[src/rtl/i_execute.sv]
// Execute stage: ALU control decode, ALU, branch resolution and the EX/MEM pipeline register.
// Optional operand forwarding from EX/MEM and MEM/WB is enabled by defining EX_FORWARD_EN.
module i_execute (
  input  logic        CLK,
  input  logic        RST,
  input  logic        branch_in,
  input  logic        jump_in,
  input  logic        AluSrc_in,
  input  logic        MemRead_in,
  input  logic        MemWrite_in,
  input  logic        RegWrite_in,
  input  logic        RegDst_in,
  input  logic        MemtoReg_in,
  input  logic [1:0]  AluOp_in,
  input  logic [31:0] npc_in,
  input  logic [31:0] readdata1_in,
  input  logic [31:0] readdata2_in,
  input  logic [31:0] sigext_in,
  input  logic [4:0]  rs_in,
  input  logic [4:0]  rt_in,
  input  logic [4:0]  rd_in,
  input  logic        stall,
  input  logic        flush,
  input  logic        memwb_regwrite,
  input  logic [4:0]  memwb_rd,
  input  logic [31:0] memwb_data,
  output logic [31:0] alu_result_out,
  output logic [31:0] writedata_out,
  output logic [4:0]  write_reg_out,
  output logic [31:0] branch_target_out,
  output logic        branch_taken_out,
  output logic        zero_out,
  output logic        jump_out,
  output logic        MemRead_out,
  output logic        MemWrite_out,
  output logic        RegWrite_out,
  output logic        MemtoReg_out
);

  localparam logic [2:0] ALU_ADD = 3'd0;
  localparam logic [2:0] ALU_SUB = 3'd1;
  localparam logic [2:0] ALU_AND = 3'd2;
  localparam logic [2:0] ALU_OR  = 3'd3;
  localparam logic [2:0] ALU_SLT = 3'd4;

  logic [31:0] r_alu_result;
  logic [31:0] r_writedata;
  logic [4:0]  r_write_reg;
  logic [31:0] r_branch_target;
  logic        r_branch_taken;
  logic        r_zero;
  logic        r_jump;
  logic        r_mem_read;
  logic        r_mem_write;
  logic        r_reg_write;
  logic        r_memto_reg;

  logic [2:0]  w_alu_op;
  logic [31:0] w_op_a;
  logic [31:0] w_fwd_b;
  logic [31:0] w_op_b;
  logic [31:0] w_alu_result;
  logic        w_zero;
  logic [4:0]  w_write_reg;
  logic [31:0] w_branch_target;

  always_comb begin
    w_alu_op = ALU_ADD;
    case (AluOp_in)
      2'b00: w_alu_op = ALU_ADD;
      2'b01: w_alu_op = ALU_SUB;
      2'b11: w_alu_op = ALU_OR;
      default: begin
        case (sigext_in[5:0])
          6'h20:   w_alu_op = ALU_ADD;
          6'h22:   w_alu_op = ALU_SUB;
          6'h24:   w_alu_op = ALU_AND;
          6'h25:   w_alu_op = ALU_OR;
          6'h2A:   w_alu_op = ALU_SLT;
          default: w_alu_op = ALU_ADD;
        endcase
      end
    endcase
  end

`ifdef EX_FORWARD_EN
  // EX/MEM wins over MEM/WB; r0 is hardwired zero so it is never bypassed.
  always_comb begin
    if (r_reg_write && (r_write_reg != 5'd0) && (r_write_reg == rs_in))
      w_op_a = r_alu_result;
    else if (memwb_regwrite && (memwb_rd != 5'd0) && (memwb_rd == rs_in))
      w_op_a = memwb_data;
    else
      w_op_a = readdata1_in;
  end

  always_comb begin
    if (r_reg_write && (r_write_reg != 5'd0) && (r_write_reg == rt_in))
      w_fwd_b = r_alu_result;
    else if (memwb_regwrite && (memwb_rd != 5'd0) && (memwb_rd == rt_in))
      w_fwd_b = memwb_data;
    else
      w_fwd_b = readdata2_in;
  end
`else
  logic w_unused_fwd;
  assign w_unused_fwd = ^{memwb_regwrite, memwb_rd, memwb_data, rs_in};
  assign w_op_a  = readdata1_in;
  assign w_fwd_b = readdata2_in;
`endif

  assign w_op_b = AluSrc_in ? sigext_in : w_fwd_b;

  always_comb begin
    w_alu_result = w_op_a + w_op_b;
    case (w_alu_op)
      ALU_SUB: w_alu_result = w_op_a - w_op_b;
      ALU_AND: w_alu_result = w_op_a & w_op_b;
      ALU_OR:  w_alu_result = w_op_a | w_op_b;
      ALU_SLT: w_alu_result = {31'd0, $signed(w_op_a) < $signed(w_op_b)};
      default: w_alu_result = w_op_a + w_op_b;
    endcase
  end

  assign w_zero          = (w_alu_result == 32'd0);
  assign w_write_reg     = RegDst_in ? rd_in : rt_in;
  assign w_branch_target = npc_in + {sigext_in[29:0], 2'b00};

  // Flush beats stall: data fields still load, control bits become a bubble.
  always_ff @(posedge CLK or negedge RST) begin
    if (!RST) begin
      r_alu_result    <= 32'd0;
      r_writedata     <= 32'd0;
      r_write_reg     <= 5'd0;
      r_branch_target <= 32'd0;
      r_zero          <= 1'b0;
      r_memto_reg     <= 1'b0;
      r_branch_taken  <= 1'b0;
      r_jump          <= 1'b0;
      r_mem_read      <= 1'b0;
      r_mem_write     <= 1'b0;
      r_reg_write     <= 1'b0;
    end else begin
      if (flush || !stall) begin
        r_alu_result    <= w_alu_result;
        r_writedata     <= w_fwd_b;
        r_write_reg     <= w_write_reg;
        r_branch_target <= w_branch_target;
        r_zero          <= w_zero;
        r_memto_reg     <= MemtoReg_in;
      end
      if (flush) begin
        r_branch_taken <= 1'b0;
        r_jump         <= 1'b0;
        r_mem_read     <= 1'b0;
        r_mem_write    <= 1'b0;
        r_reg_write    <= 1'b0;
      end else if (!stall) begin
        r_branch_taken <= branch_in & w_zero;
        r_jump         <= jump_in;
        r_mem_read     <= MemRead_in;
        r_mem_write    <= MemWrite_in;
        r_reg_write    <= RegWrite_in;
      end
    end
  end

  assign alu_result_out    = r_alu_result;
  assign writedata_out     = r_writedata;
  assign write_reg_out     = r_write_reg;
  assign branch_target_out = r_branch_target;
  assign branch_taken_out  = r_branch_taken;
  assign zero_out          = r_zero;
  assign jump_out          = r_jump;
  assign MemRead_out       = r_mem_read;
  assign MemWrite_out      = r_mem_write;
  assign RegWrite_out      = r_reg_write;
  assign MemtoReg_out      = r_memto_reg;

endmodule

[config.mk]
export PLATFORM = ihp-sg13g2
export DESIGN_NAME = i_execute
export DESIGN_NICKNAME = d
export VERILOG_FILES = /design/src/rtl/i_execute.sv
export SDC_FILE = /design/constraint.sdc
export NUM_CORES = 1
export LEC_CHECK = 0
export ABC_AREA = 1
export BUFFER_PORTS_ARGS = -buffer_cell sg13g2_buf_2
export CAP_MARGIN = 20
export CORE_MARGIN = 20
export CORE_UTILIZATION = 38
export CTS_CLUSTER_DIAMETER = 150
export DETAILED_ROUTE_END_ITERATION = 8
export PLACE_DENSITY_LB_ADDON = 0.08
export SLEW_MARGIN = 20
export SYNTH_ARGS = -nofsm -noshare
export SYNTH_HDL_FRONTEND = slang
export SYNTH_SLANG_ARGS = --single-unit
[constraint.sdc]
create_clock -name CLK -period 3.8 [get_ports CLK]
set_clock_uncertainty 0.1 [all_clocks]
set_input_delay 0.38 -clock CLK [delete_from_list [all_inputs] [get_ports CLK]]
set_output_delay 0.38 -clock CLK [all_outputs]
set_load 0.1 [all_outputs]
# == Word-level counts from Yosys, hierarchy flattened ==
# Cells that the tools add are included.
# totals
ff_bits,108
latchBits,0
mem_bits_rw,0
mem_bits_ro,0
in_bits,195
output_inout_bits,108
word_cells,48
mem_count,0
# classes
add_sub_neg,3
mul,0
div_mod_pow,0
magnitude_cmp,1
n_eq_ne,11
shifts,0
n_mux,15
n_bitwise,3
n_reduce_logical,4
# op_table
op,count
$pmux 32 s4,1
$add 32x32->32,2
$and 32x32->32,1
$logic_not 32->1,1
$lt 32x32->1,1
$mux 32,1
$or 32x32->32,1
$sub 32x32->32,1
$eq 6x6->1 const B,4
$pmux 3 s4,1
$mux 1,10
$pmux 3 s3,1
$eq 3x2->1 const B,2
$mux 5,1
$eq 3x1->1 const B,1
$eq 3x3->1 const B,1
$eq 2x1->1 const B,1
$eq 2x2->1 const B,1
$logic_not 2->1,1
$ne 2x1->1 const B,1
$and 1x1->1,1
$logic_not 1->1,1
$logic_or 1x1->1,1

# == Logic depth before layout (Yosys ltp) ==
# Gate-level depths: netlist (run 1).
# logic_depth
ltp_word,9
mapped_depth,54
depth_no_buf,53

# == Worst setup path before layout (run 1) ==
# Ideal clock, no wire load.
# synth_path
kind,input to register
startpoint,input port AluSrc_in
endpoint,register r_branch_taken (netlist: branch_taken_out)
setup_ps,119
t_arrival_ps,3152
required_time_ps,3581
path_slack_ps,429
path_stages,41
n_path_buf,2
path_cell_list,buf_16 buf_16 o21ai_1 inv_2 nor2_2 nand3_1 o21ai_1 nand2_2 nand2_2 nand3_1 nand2_2 nand3_1 nand2_2 nand2_2 nand2_2 nand2_2 nand2_2 nand3_1 [... 5 more ...] nand2_2 nand2_2 nand2_2 nand3_1 nand3_1 nand2_2 nand3_1 nand2_1 nand3_1 nand2_2 nand2_2 nor2b_1 nor2b_2 nor2b_2 nand3_1 nor2_2 nand4_1 nand2_1
# synth_via
elab_chain_cells,7
word_cells_on_any_way,11
cone_classes,add/sub (2); order compare (1); mux (4); bitwise (3); reduce/logical (1)
# synth_rtl
item,line,source
start: declaration,8,"input logic AluSrc_in,"
$mux 32 *,112,assign w_op_b = AluSrc_in ? sigext_in : w_fwd_b;
"$add 32x32->32, or another cell as far along",121,default: w_alu_result = w_op_a + w_op_b;
$pmux 32 s4 *,116,case (w_alu_op)
$logic_not 32->1 *,125,assign w_zero = (w_alu_result == 32'd0);
$and 1x1->1 *,159,r_branch_taken <= branch_in & w_zero;
$mux 1 *,158,end else if (!stall) begin
$mux 1 *,152,if (flush) begin
end signal: assignment,159,
end: declaration,50,logic r_branch_taken;
# Every way passes the cells marked *; elsewhere a longest branch is shown, timed or not. The select of a mux whose other input is x is not followed.
# A chain may end at the register's enable or synchronous reset.

# == Worst setup path in the final report (run 1) ==
# Same ends and word-level chain as after synthesis.

==> results of run 1 <==
cell usage after synthesis (4+ instances only):
library cell  instances
a21o_1                4
a21oi_1             125
a22oi_1              36
buf_1                35
dfrbpq_1            108
inv_1               184
mux2_1               43
nand2_1             267
nand2_2              47
nand2b_1             51
nand3_1              90
nand3b_1              4
nor2_1              175
nor2_2                5
nor2b_1              17
nor3_1                5
o21ai_1              76
or2_1                15
xnor2_1              19
xor2_1                4
registers in the layout, indices dropped and copies added (netlist names):
signal and flops:
MemRead_out 1, MemWrite_out 1, MemtoReg_out 1, RegWrite_out 1, alu_result_out 32, branch_taken_out 1
branch_target_out 32, jump_out 1, write_reg_out 5, writedata_out 32, zero_out 1
routing by layer:
layer   global-route usage, %  up-vias
Metal5                      0        -
Metal4                      0        0
Metal3                   16.2      134
Metal2                   23.8     4337
Metal1                      -     5263
report_power, final:
part	internal, mW	switching (mW)
Clock	0.634	0.367
Combinational	0.394	0.998
Sequential	1.70	0.0494
Total	2.73	1.41
final cells by class:
type,count,area (um^2)
fillers,2558,20400
multi-input cells,997,9090
flip-flops and latches,108,5290
repair buffers,479,4030
inverters,186,1030
clock buffers,17,749
clock inverters,4,21.8
cell families (layout without fill, tap and decap cells):
logic type             after synthesis  after routing  synth area share, %
AO/OA/AOI/OAI                      243            243                 14.6
XOR/XNOR                            23             23                 2.13
buffers and inverters              226            686                 8.93
flip-flops                         108            108                 33.8
multiplexers                        43             43                 4.98
AND/OR/NAND/NOR                    688            688                 35.6
how the worst min path moves through the flow:
stage	slack, ns	cells after the start	start	end
3_3_place_gp	0.18	2	writedata_out[2]$_DFFE_PN0P_	writedata_out[2]$_DFFE_PN0P_
2_1_floorplan	0.38	0	RST	MemRead_out$_DFFE_PN0P_
6_report	0.15	3	RegWrite_in	RegWrite_out$_DFFE_PN0P_
3_5_place_dp	0.18	2	alu_result_out[3]$_DFFE_PN0P_	alu_result_out[3]$_DFFE_PN0P_
5_1_grt	0.12	3	RegWrite_in	RegWrite_out$_DFFE_PN0P_
4_1_cts	0.12	3	rt_in[3]	write_reg_out[3]$_DFFE_PN0P_
per-stage QoR:
step	total power, mW	cells	util (%)
after floorplan	2.73	1331	-
after global placement	3.11	1727	46.7
after detailed placement	3.12	1727	46.7
after CTS	4.14	1748	48.6
after global routing	4.32	1791	49.8
final	4.14	1791	49.8
what timing repair did:
| action | 4_1_cts | 5_1_grt |
|---|---|---|
| gates resized for setup | 0 | 29 |
| endpoints found under the setup margin | 0 | 8 |
| setup buffers | 0 | 44 |
critical path: cells and delay by family:
family / cells / cell delay [ns]
buffers and inverters: 5 / 0.32
AOI/OAI and AO/OA: 4 / 0.51
and+or+nand+nor: 32 / 2.50
==> flow_metrics.env, run 1 <==
export IMPL_synth_ff_type="dfrbpq_1"
export IMPL_track_usage_pct=9.80
export IMPL_ctsHoldBuffers=0
export IMPL_cts_sinks=108
export IMPL_hp_class="input port to register"
export IMPL_netlist_area_um2=15700
export IMPL_maxCapViolations=0
export IMPL_pin_count=303
export IMPL_timing_slew_headroom_pct=83.6
export IMPL_criticalPathCategory="input port to register"
export IMPL_clock_latency_ns=0.30
export IMPL_worst_pin_slew_ns=0.411
export IMPL_synth_area_per_cell_um2=11.8
export IMPL_fin_crit_sh_pct=94.9
export IMPL_p_leak_nw=1370
export IMPL_layout_nets=1984
export IMPL_pre_cts_slack_ns=-0.0917
export IMPL_drcViolationCount=0
export IMPL_cp_arrival_ns=3.69
export IMPL_dr_wl_metal4_um=789
export IMPL_rr_worst_depth=2
export IMPL_place_area_um2=19000
export IMPL_drv_fanout=1
export IMPL_synth_top_area_cell="dfrbpq_1"
export IMPL_post_drt_wl_per_cell_um=25.0
export IMPL_antenna_found_initial=0
export IMPL_top_layer_used="Metal4"
export IMPL_grt_ovfl_total=0
export IMPL_max_stage_delay_ns=0.17
export IMPL_vias=9734
export IMPL_via_per_inst=5.43
export IMPL_root_buffer="buf_8"
export IMPL_status="complete, but fails checks"
export IMPL_reg2reg_from="writedata_out[3]$_DFFE_PN0P_"
export IMPL_rows=53
export IMPL_start_util_pct=38.6
export IMPL_fmax_mhz=277
export IMPL_die_x_um=243
export IMPL_die_y_um=243
export IMPL_violations="max-fanout violations"
export IMPL_peakVddDrop_uv=3320
export IMPL_end_kind="register"
export IMPL_worstPathMaxFanout=8
export IMPL_drv_slew=0
export IMPL_synthCells=1331
export IMPL_numCtsBuffers=17
export IMPL_setup_tns_final_ns=0
export IMPL_port_buffer_count=259
export IMPL_hold_violations=0
export IMPL_taps=0
export IMPL_fin_crit_ns=3.60
export IMPL_layout_common_cells="buf_2, nand2_1, buf_1"
export IMPL_r2r_setup_slack_ns=3.25
export IMPL_fp_dieArea_um2=59100
export IMPL_dr_pass1_iters=4
export IMPL_fin_ws_ns=0.196
export IMPL_cts_max_path_buffers=2
export IMPL_syn_nets=1526
export IMPL_layout_drive_gt1_share_pct=20.3
export IMPL_diodes=0
export IMPL_cp_slowest_cell="o21ai_1"
export IMPL_drt_iter0_markers=366
export IMPL_synth_top_area_share_pct=33.8
export IMPL_seq_area_frac_synth_pct=33.8
export IMPL_rsz0062_at_grt="true"
export IMPL_metal2_length_um=23500
export IMPL_crit_end="branch_taken_out$_DFFE_PN0P_"
export IMPL_post_dp_hpwl_um=37400
export IMPL_htreeDepth=4
export IMPL_cp_common_cell="nand2_2"
export IMPL_path_clk_slew_ns=0.03
export IMPL_drt_wl_total_um=44700
export IMPL_ys_types=33
export IMPL_holdWs_ns=0.151
export IMPL_area_growth_syn_to_layout_pct=28.9
export IMPL_critPathLaunch="AluSrc_in"
export IMPL_ys_warn_count=1
export IMPL_yosys_top_cells_area="dfrbpq_1, nand2_1, nor2_1, a21oi_1, inv_1"
export IMPL_design_core_area_um2=40600
export IMPL_place_congestion=0.584
export IMPL_grt_pass1_wl_um=65700
export IMPL_ys_ff_latch=108
export IMPL_cts_tree="built"
export IMPL_setup_viol=0
export IMPL_fin_area_um2=20200
export IMPL_critical_path_required_ns=3.89
export IMPL_grt_pass1_vias=9831
export IMPL_powerDensity_nw_per_um2=205
export IMPL_ant_nets=0
export IMPL_wl_metal3_um=20400
export IMPL_final_common_cell="buf_2"
export IMPL_rr_endpoint="writedata_out[3]$_DFFE_PN0P_"
export IMPL_grt_max_degree=17
export IMPL_worstSetupStartpointType="input port"
(Power assumes the default switching activity.)
==> inputs of run 2 (changes only) <==
--- a/config.mk
+++ b/config.mk
@@ -13,6 +13,7 @@
 export CTS_CLUSTER_DIAMETER = 150
 export DETAILED_ROUTE_END_ITERATION = 8
 export PLACE_DENSITY_LB_ADDON = 0.08
+export RECOVER_POWER = 50
 export SLEW_MARGIN = 20
 export SYNTH_ARGS = -nofsm -noshare
 export SYNTH_HDL_FRONTEND = slang
==> flow_metrics.env, run 2 (synthesis gave the netlist of run 1 again) <==
export IMPL_layout_common_cells="buf_1, nand2_1, inv_1"
export IMPL_vias=9719
export IMPL_critical_path_required_ns=3.88
export IMPL_cts_sinks=108
export IMPL_rr_worst_depth=2
export IMPL_fin_crit_sh_pct=94.8
export IMPL_dpl_cell_count=1727
export IMPL_swShare_pct=34.2
export IMPL_cts_max_path_buffers=2
export IMPL_root_buffer="buf_8"
export IMPL_crit_end="branch_taken_out$_DFFE_PN0P_"
export IMPL_path_clk_slew_ns=0.03
export IMPL_fin_cells=1791
export IMPL_worstPathMaxFanout=8
export IMPL_cp_slowest_cell="o21ai_1"
export IMPL_grt_max_degree=17
export IMPL_port_buffer_count=259
export IMPL_violations="max-fanout violations"
export IMPL_fin_crit_ns=3.60
export IMPL_dr_pass1_iters=4
export IMPL_final_common_cell="buf_1"
export IMPL_rows=53
export IMPL_worstSetupStartpointType="input port"
export IMPL_status="complete, but fails checks"
export IMPL_die_x_um=243
export IMPL_criticalPathCategory="input port to register"
export IMPL_antenna_found_initial=0
export IMPL_setup_viol=0
export IMPL_numCtsBuffers=17
export IMPL_fin_ws_ns=0.196
export IMPL_drcViolationCount=0
export IMPL_reg2reg_from="writedata_out[3]$_DFFE_PN0P_"
export IMPL_maxCapViolations=0
export IMPL_area_growth_syn_to_layout_pct=28.0
export IMPL_critPathLaunch="AluSrc_in"
export IMPL_fp_dieArea_um2=59100
export IMPL_taps=0
export IMPL_layout_nets=1984
export IMPL_post_dp_hpwl_um=37400
export IMPL_r2r_setup_slack_ns=3.25
export IMPL_min_from="RegWrite_in"
export IMPL_drt_iter0_markers=347
export IMPL_p_int_mw=2.70
export IMPL_layout_drive_gt1_share_pct=15.9
export IMPL_die_y_um=243
export IMPL_rsz0062_at_grt="true"
export IMPL_place_congestion=0.584
export IMPL_timing_slew_headroom_pct=81.5
export IMPL_clock_latency_ns=0.30
export IMPL_grt_pass1_wl_um=65700
export IMPL_pin_count=303
export IMPL_switching_power_mw=1.41
export IMPL_cp_arrival_ns=3.69
export IMPL_pre_cts_slack_ns=-0.0917
export IMPL_design_core_area_um2=40600
export IMPL_drv_slew=0
export IMPL_p_leak_nw=1370
export IMPL_end_kind="register"
export IMPL_pwr_share_clk_pct=24.3
export IMPL_worst_pin_slew_ns=0.465
export IMPL_via_per_inst=5.43
export IMPL_post_drt_wl_per_cell_um=24.9
export IMPL_max_stage_delay_ns=0.17
export IMPL_peakVddDrop_uv=3310
export IMPL_diodes=0
export IMPL_grt_pass1_vias=9831
export IMPL_fmax_mhz=277
export IMPL_p_comb_share_pct=33.2
export IMPL_drv_fanout=1
export IMPL_pwr_share_seq_pct=42.5
export IMPL_cp_common_cell="nand2_2"
export IMPL_hp_class="input port to register"
export IMPL_ant_nets=0
export IMPL_drt_wl_total_um=44600
export IMPL_htreeDepth=4
export IMPL_rr_endpoint="writedata_out[3]$_DFFE_PN0P_"
export IMPL_track_usage_pct=9.80
export IMPL_grt_ovfl_total=0
export IMPL_powerDensity_nw_per_um2=205
export IMPL_hold_violations=0
export IMPL_start_util_pct=38.6
export IMPL_cts_tree="built"
[run 2: changes by cell type in the layout (fill, tap and decap cells not counted)]
cell,before,now
buf_2,264,184
buf_1,213,293
[run 2: per-stage QoR]
| stage | power [mW] | util, % | setup TNS, ns | area [um^2] | hold WS (ns) |
|---|---|---|---|---|---|
| final | 4.11 | 49.4 | 0 | 20100 | 0.152 |
| after global routing | 4.30 | 49.4 | -0.567 | 20100 | 0.119 |
| after CTS | 4.14 | 48.6 | 0 | 19700 | 0.118 |
| after detailed placement | 3.12 | 46.7 | -0.246 | 19000 | 0.182 |
| after global placement | 3.11 | 46.7 | -0.143 | 19000 | 0.179 |
| after floorplan | 2.73 | - | 0 | 15700 | 0.377 |
[run 2: worst min-delay path by stage]
stage	to	slack, ns	depth (start not counted)
3_5_place_dp	alu_result_out[3]$_DFFE_PN0P_	0.18	2
2_1_floorplan	MemRead_out$_DFFE_PN0P_	0.38	0
6_report	RegWrite_out$_DFFE_PN0P_	0.15	3
4_1_cts	write_reg_out[3]$_DFFE_PN0P_	0.12	3
5_1_grt	RegWrite_out$_DFFE_PN0P_	0.12	3
3_3_place_gp	writedata_out[2]$_DFFE_PN0P_	0.18	2
[run 2: worst max-delay path, delay by kind of cell]
kind | cells | cell delay (ns)
AO/OA/AOI/OAI | 4 | 0.52
AND/OR/NAND/NOR | 32 | 2.50
buffers and inverters | 5 | 0.32
[run 2: power groups by stage]
stage	logic, mW	registers [mW]	clock network [mW]
2_1_floorplan	0.437	2.29	0
3_3_place_gp	1.35	1.76	0
3_5_place_dp	1.36	1.76	0
4_1_cts	1.36	1.75	1.02
5_1_grt	1.47	1.76	1.06
6_report	1.36	1.75	0.997
[run 2: metal layers]
metal   wire, um  share of wire, %  vias to the layer above  track usage (%)
Metal2     23500                53                     4320             23.8
Metal1         -                 -                     5261                -
Metal5        17             0.038                        -                0
Metal4       798               1.8                        2                0
Metal3     20300                45                      136             16.2
[run 2: area by class of cell]
class                           instances  area (um^2)
Multi-Input combinational cell        997         9090
Clock inverter                          4         21.8
Inverter                              186         1030
Timing Repair Buffer                  479         3890
Sequential cell                       108         5290
Fill cell                            2592        20500
Clock buffer                           17          749
[run 2: repair_timing]
item / 4_1_cts / 5_1_grt
endpoints found under the setup margin: 0 / 8
gates resized for setup: 0 / 29
hold buffers: 0 / 0
setup buffers: 0 / 44
==> inputs of run 3 (changes only) <==
--- a/config.mk
+++ b/config.mk
@@ -8,10 +8,11 @@
 export ABC_AREA = 1
 export BUFFER_PORTS_ARGS = -buffer_cell sg13g2_buf_2
 export CAP_MARGIN = 20
-export CORE_MARGIN = 20
+export CORE_MARGIN = 22
 export CORE_UTILIZATION = 38
 export CTS_CLUSTER_DIAMETER = 150
 export DETAILED_ROUTE_END_ITERATION = 8
+export GPL_TIMING_DRIVEN = 0
 export PLACE_DENSITY_LB_ADDON = 0.08
 export RECOVER_POWER = 50
 export SLEW_MARGIN = 20
==> flow_metrics.env, run 3 (synthesis gave the netlist of run 1 again) <==
export IMPL_cts_sinks=108
export IMPL_grt_max_degree=17
export IMPL_metal2_length_um=25200
export IMPL_diodes=0
export IMPL_post_dp_hpwl_um=41300
export IMPL_fin_crit_ns=3.73
export IMPL_min_from="rt_in[3]"
export IMPL_worstSetupStartpointType="input port"
export IMPL_swShare_pct=34.7
export IMPL_cp_common_cell="nand2_2"
export IMPL_cts_tree="built"
export IMPL_fmax_mhz=268
export IMPL_layout_common_cells="buf_1, nand2_1, buf_2"
export IMPL_criticalPathCategory="input port to register"
export IMPL_switching_power_mw=1.43
export IMPL_via_per_inst=5.64
export IMPL_holdWs_ns=0.148
export IMPL_end_kind="register"
export IMPL_ctsHoldBuffers=0
export IMPL_rows=53
export IMPL_clock_latency_ns=0.30
export IMPL_peakVddDrop_uv=5440
export IMPL_root_buffer="buf_8"
export IMPL_drv_slew=0
export IMPL_layout_drive_gt1_share_pct=17.1
export IMPL_p_leak_nw=1340
export IMPL_cp_slowest_cell="a21oi_1"
export IMPL_drt_iter0_markers=505
export IMPL_rsz0062_at_grt="true"
export IMPL_start_util_pct=38.6
export IMPL_place_congestion=0.608
export IMPL_final_common_cell="buf_1"
export IMPL_critPathLaunch="AluSrc_in"
export IMPL_rr_worst_depth=2
export IMPL_dr_pass1_iters=4
export IMPL_p_int_mw=2.70
export IMPL_grt_ovfl_total=0
export IMPL_port_buffer_count=257
export IMPL_r2r_setup_slack_ns=3.24
export IMPL_numCtsBuffers=17
export IMPL_dr_wl_metal4_um=1530
export IMPL_ant_nets=0
export IMPL_hold_violations=0
export IMPL_drv_fanout=1
export IMPL_worst_pin_slew_ns=0.484
export IMPL_drcViolationCount=0
export IMPL_cts_max_path_buffers=2
export IMPL_maxCapViolations=0
export IMPL_grt_pass1_vias=9691
export IMPL_antenna_found_initial=0
export IMPL_hp_class="input port to register"
export IMPL_area_growth_syn_to_layout_pct=28.8
export IMPL_p_comb_share_pct=33.5
export IMPL_status="complete, but fails checks"
export IMPL_path_clk_slew_ns=0.03
export IMPL_layout_nets=1984
export IMPL_track_usage_pct=10.3
export IMPL_die_y_um=247
export IMPL_rr_endpoint="writedata_out[2]$_DFFE_PN0P_"
export IMPL_htreeDepth=4
export IMPL_violations="max-fanout violations"
export IMPL_design_core_area_um2=40600
export IMPL_min_to="write_reg_out[3]$_DFFE_PN0P_"
export IMPL_pwr_share_clk_pct=24.3
export IMPL_pwr_share_seq_pct=42.3
export IMPL_whs_path_depth=3
export IMPL_fin_crit_sh_pct=98.2
export IMPL_reg2reg_from="writedata_out[2]$_DFFE_PN0P_"
export IMPL_worstPathMaxFanout=5
export IMPL_drt_wl_total_um=50200
export IMPL_post_drt_wl_per_cell_um=28.0
export IMPL_cp_arrival_ns=3.79
export IMPL_setup_viol=0
export IMPL_critical_path_required_ns=3.86
export IMPL_die_x_um=247
export IMPL_pin_count=303
export IMPL_power_total_mw=4.14
export IMPL_taps=0
export IMPL_timing_slew_headroom_pct=80.7
export IMPL_grt_pass1_wl_um=70400
export IMPL_max_stage_delay_ns=0.16
export IMPL_fp_dieArea_um2=61100
export IMPL_powerDensity_nw_per_um2=205
export IMPL_vias=10100
export IMPL_wl_metal3_um=23400
## run 3: cell count changes in the layout (fill, tap and decap cells not counted), moves of 3 or more
cell / previous run / this run
buf_1: 293 / 288
buf_2: 184 / 187
inv_1: 188 / 185
inv_2: 1 / 4
nand2_1: 256 / 249
nand2_2: 58 / 65
nor2_1: 173 / 170
nor2_2: 7 / 10
## run 3: worst max-delay path: cells and delay by family
kind,cells,cell delay (ns)
AND/OR/NAND/NOR,33,2.25
buffers and inverters,8,0.62
AO/OA/AOI/OAI,4,0.39
XOR/XNOR,1,0.09
## run 3: how the worst max path moves through the flow
| stage | end | slack [ns] | depth (start not counted) |
|---|---|---|---|
| floorplan | branch_taken_out$_DFFE_PN0P_ | 0.43 | 41 |
| global placement | zero_out$_DFFE_PN0P_ | -0.36 | 31 |
| detailed placement | zero_out$_DFFE_PN0P_ | -0.46 | 32 |
| CTS | zero_out$_DFFE_PN0P_ | 0.003 | 42 |
| global route | zero_out$_DFFE_PN0P_ | -0.20 | 53 |
| finish | zero_out$_DFFE_PN0P_ | 0.07 | 46 |
## run 3: metal layers
| metal | track usage, % | part of all wire, % | vias to the layer above |
|---|---|---|---|
| Metal1 | - | - | 5249 |
| Metal2 | 24.4 | 50 | 4631 |
| Metal3 | 17.7 | 47 | 228 |
| Metal4 | 0 | 3.0 | 0 |
| Metal5 | 0 | 0 | - |
## run 3: power by group through the flow
stage               clock (mW)  sequential [mW]  combinational [mW]
floorplan                    0             2.29               0.437
global placement             0             1.77                1.31
detailed placement           0             1.76                1.33
CTS                       1.02             1.75                1.34
global route              1.06             1.76                1.48
finish                    1.00             1.75                1.38
## run 3: cell type report
| class | count | area (um^2) |
|---|---|---|
| repair buffers | 439 | 3570 |
| clock inverters | 4 | 21.8 |
| flip-flops and latches | 108 | 5290 |
| clock buffers | 17 | 749 |
| multi-input cells | 997 | 9160 |
| plain buffers | 40 | 372 |
| inverters | 186 | 1030 |
| fillers | 2665 | 20400 |
## run 3: what timing repair did
action	CTS	global route
setup buffers	12	115
endpoints found under the setup margin	2	9
endpoints found under the hold margin	0	0
pin swaps	5	37
gates resized for setup	6	44
## run 3: metrics by stage
step / setup TNS [ns] / cells / setup slack [ns] / area (um^2) / util (%)
finish: 0 / 1791 / 0.0700 / 20200 / 49.8
global placement: -0.885 / 1588 / -0.357 / 18000 / 44.4
global route: -0.480 / 1791 / -0.197 / 20200 / 49.8
detailed placement: -1.75 / 1643 / -0.457 / 18400 / 45.4
floorplan: 0 / 1331 / 0.429 / 15700 / -
CTS: 0 / 1676 / 0.00286 / 19300 / 47.5
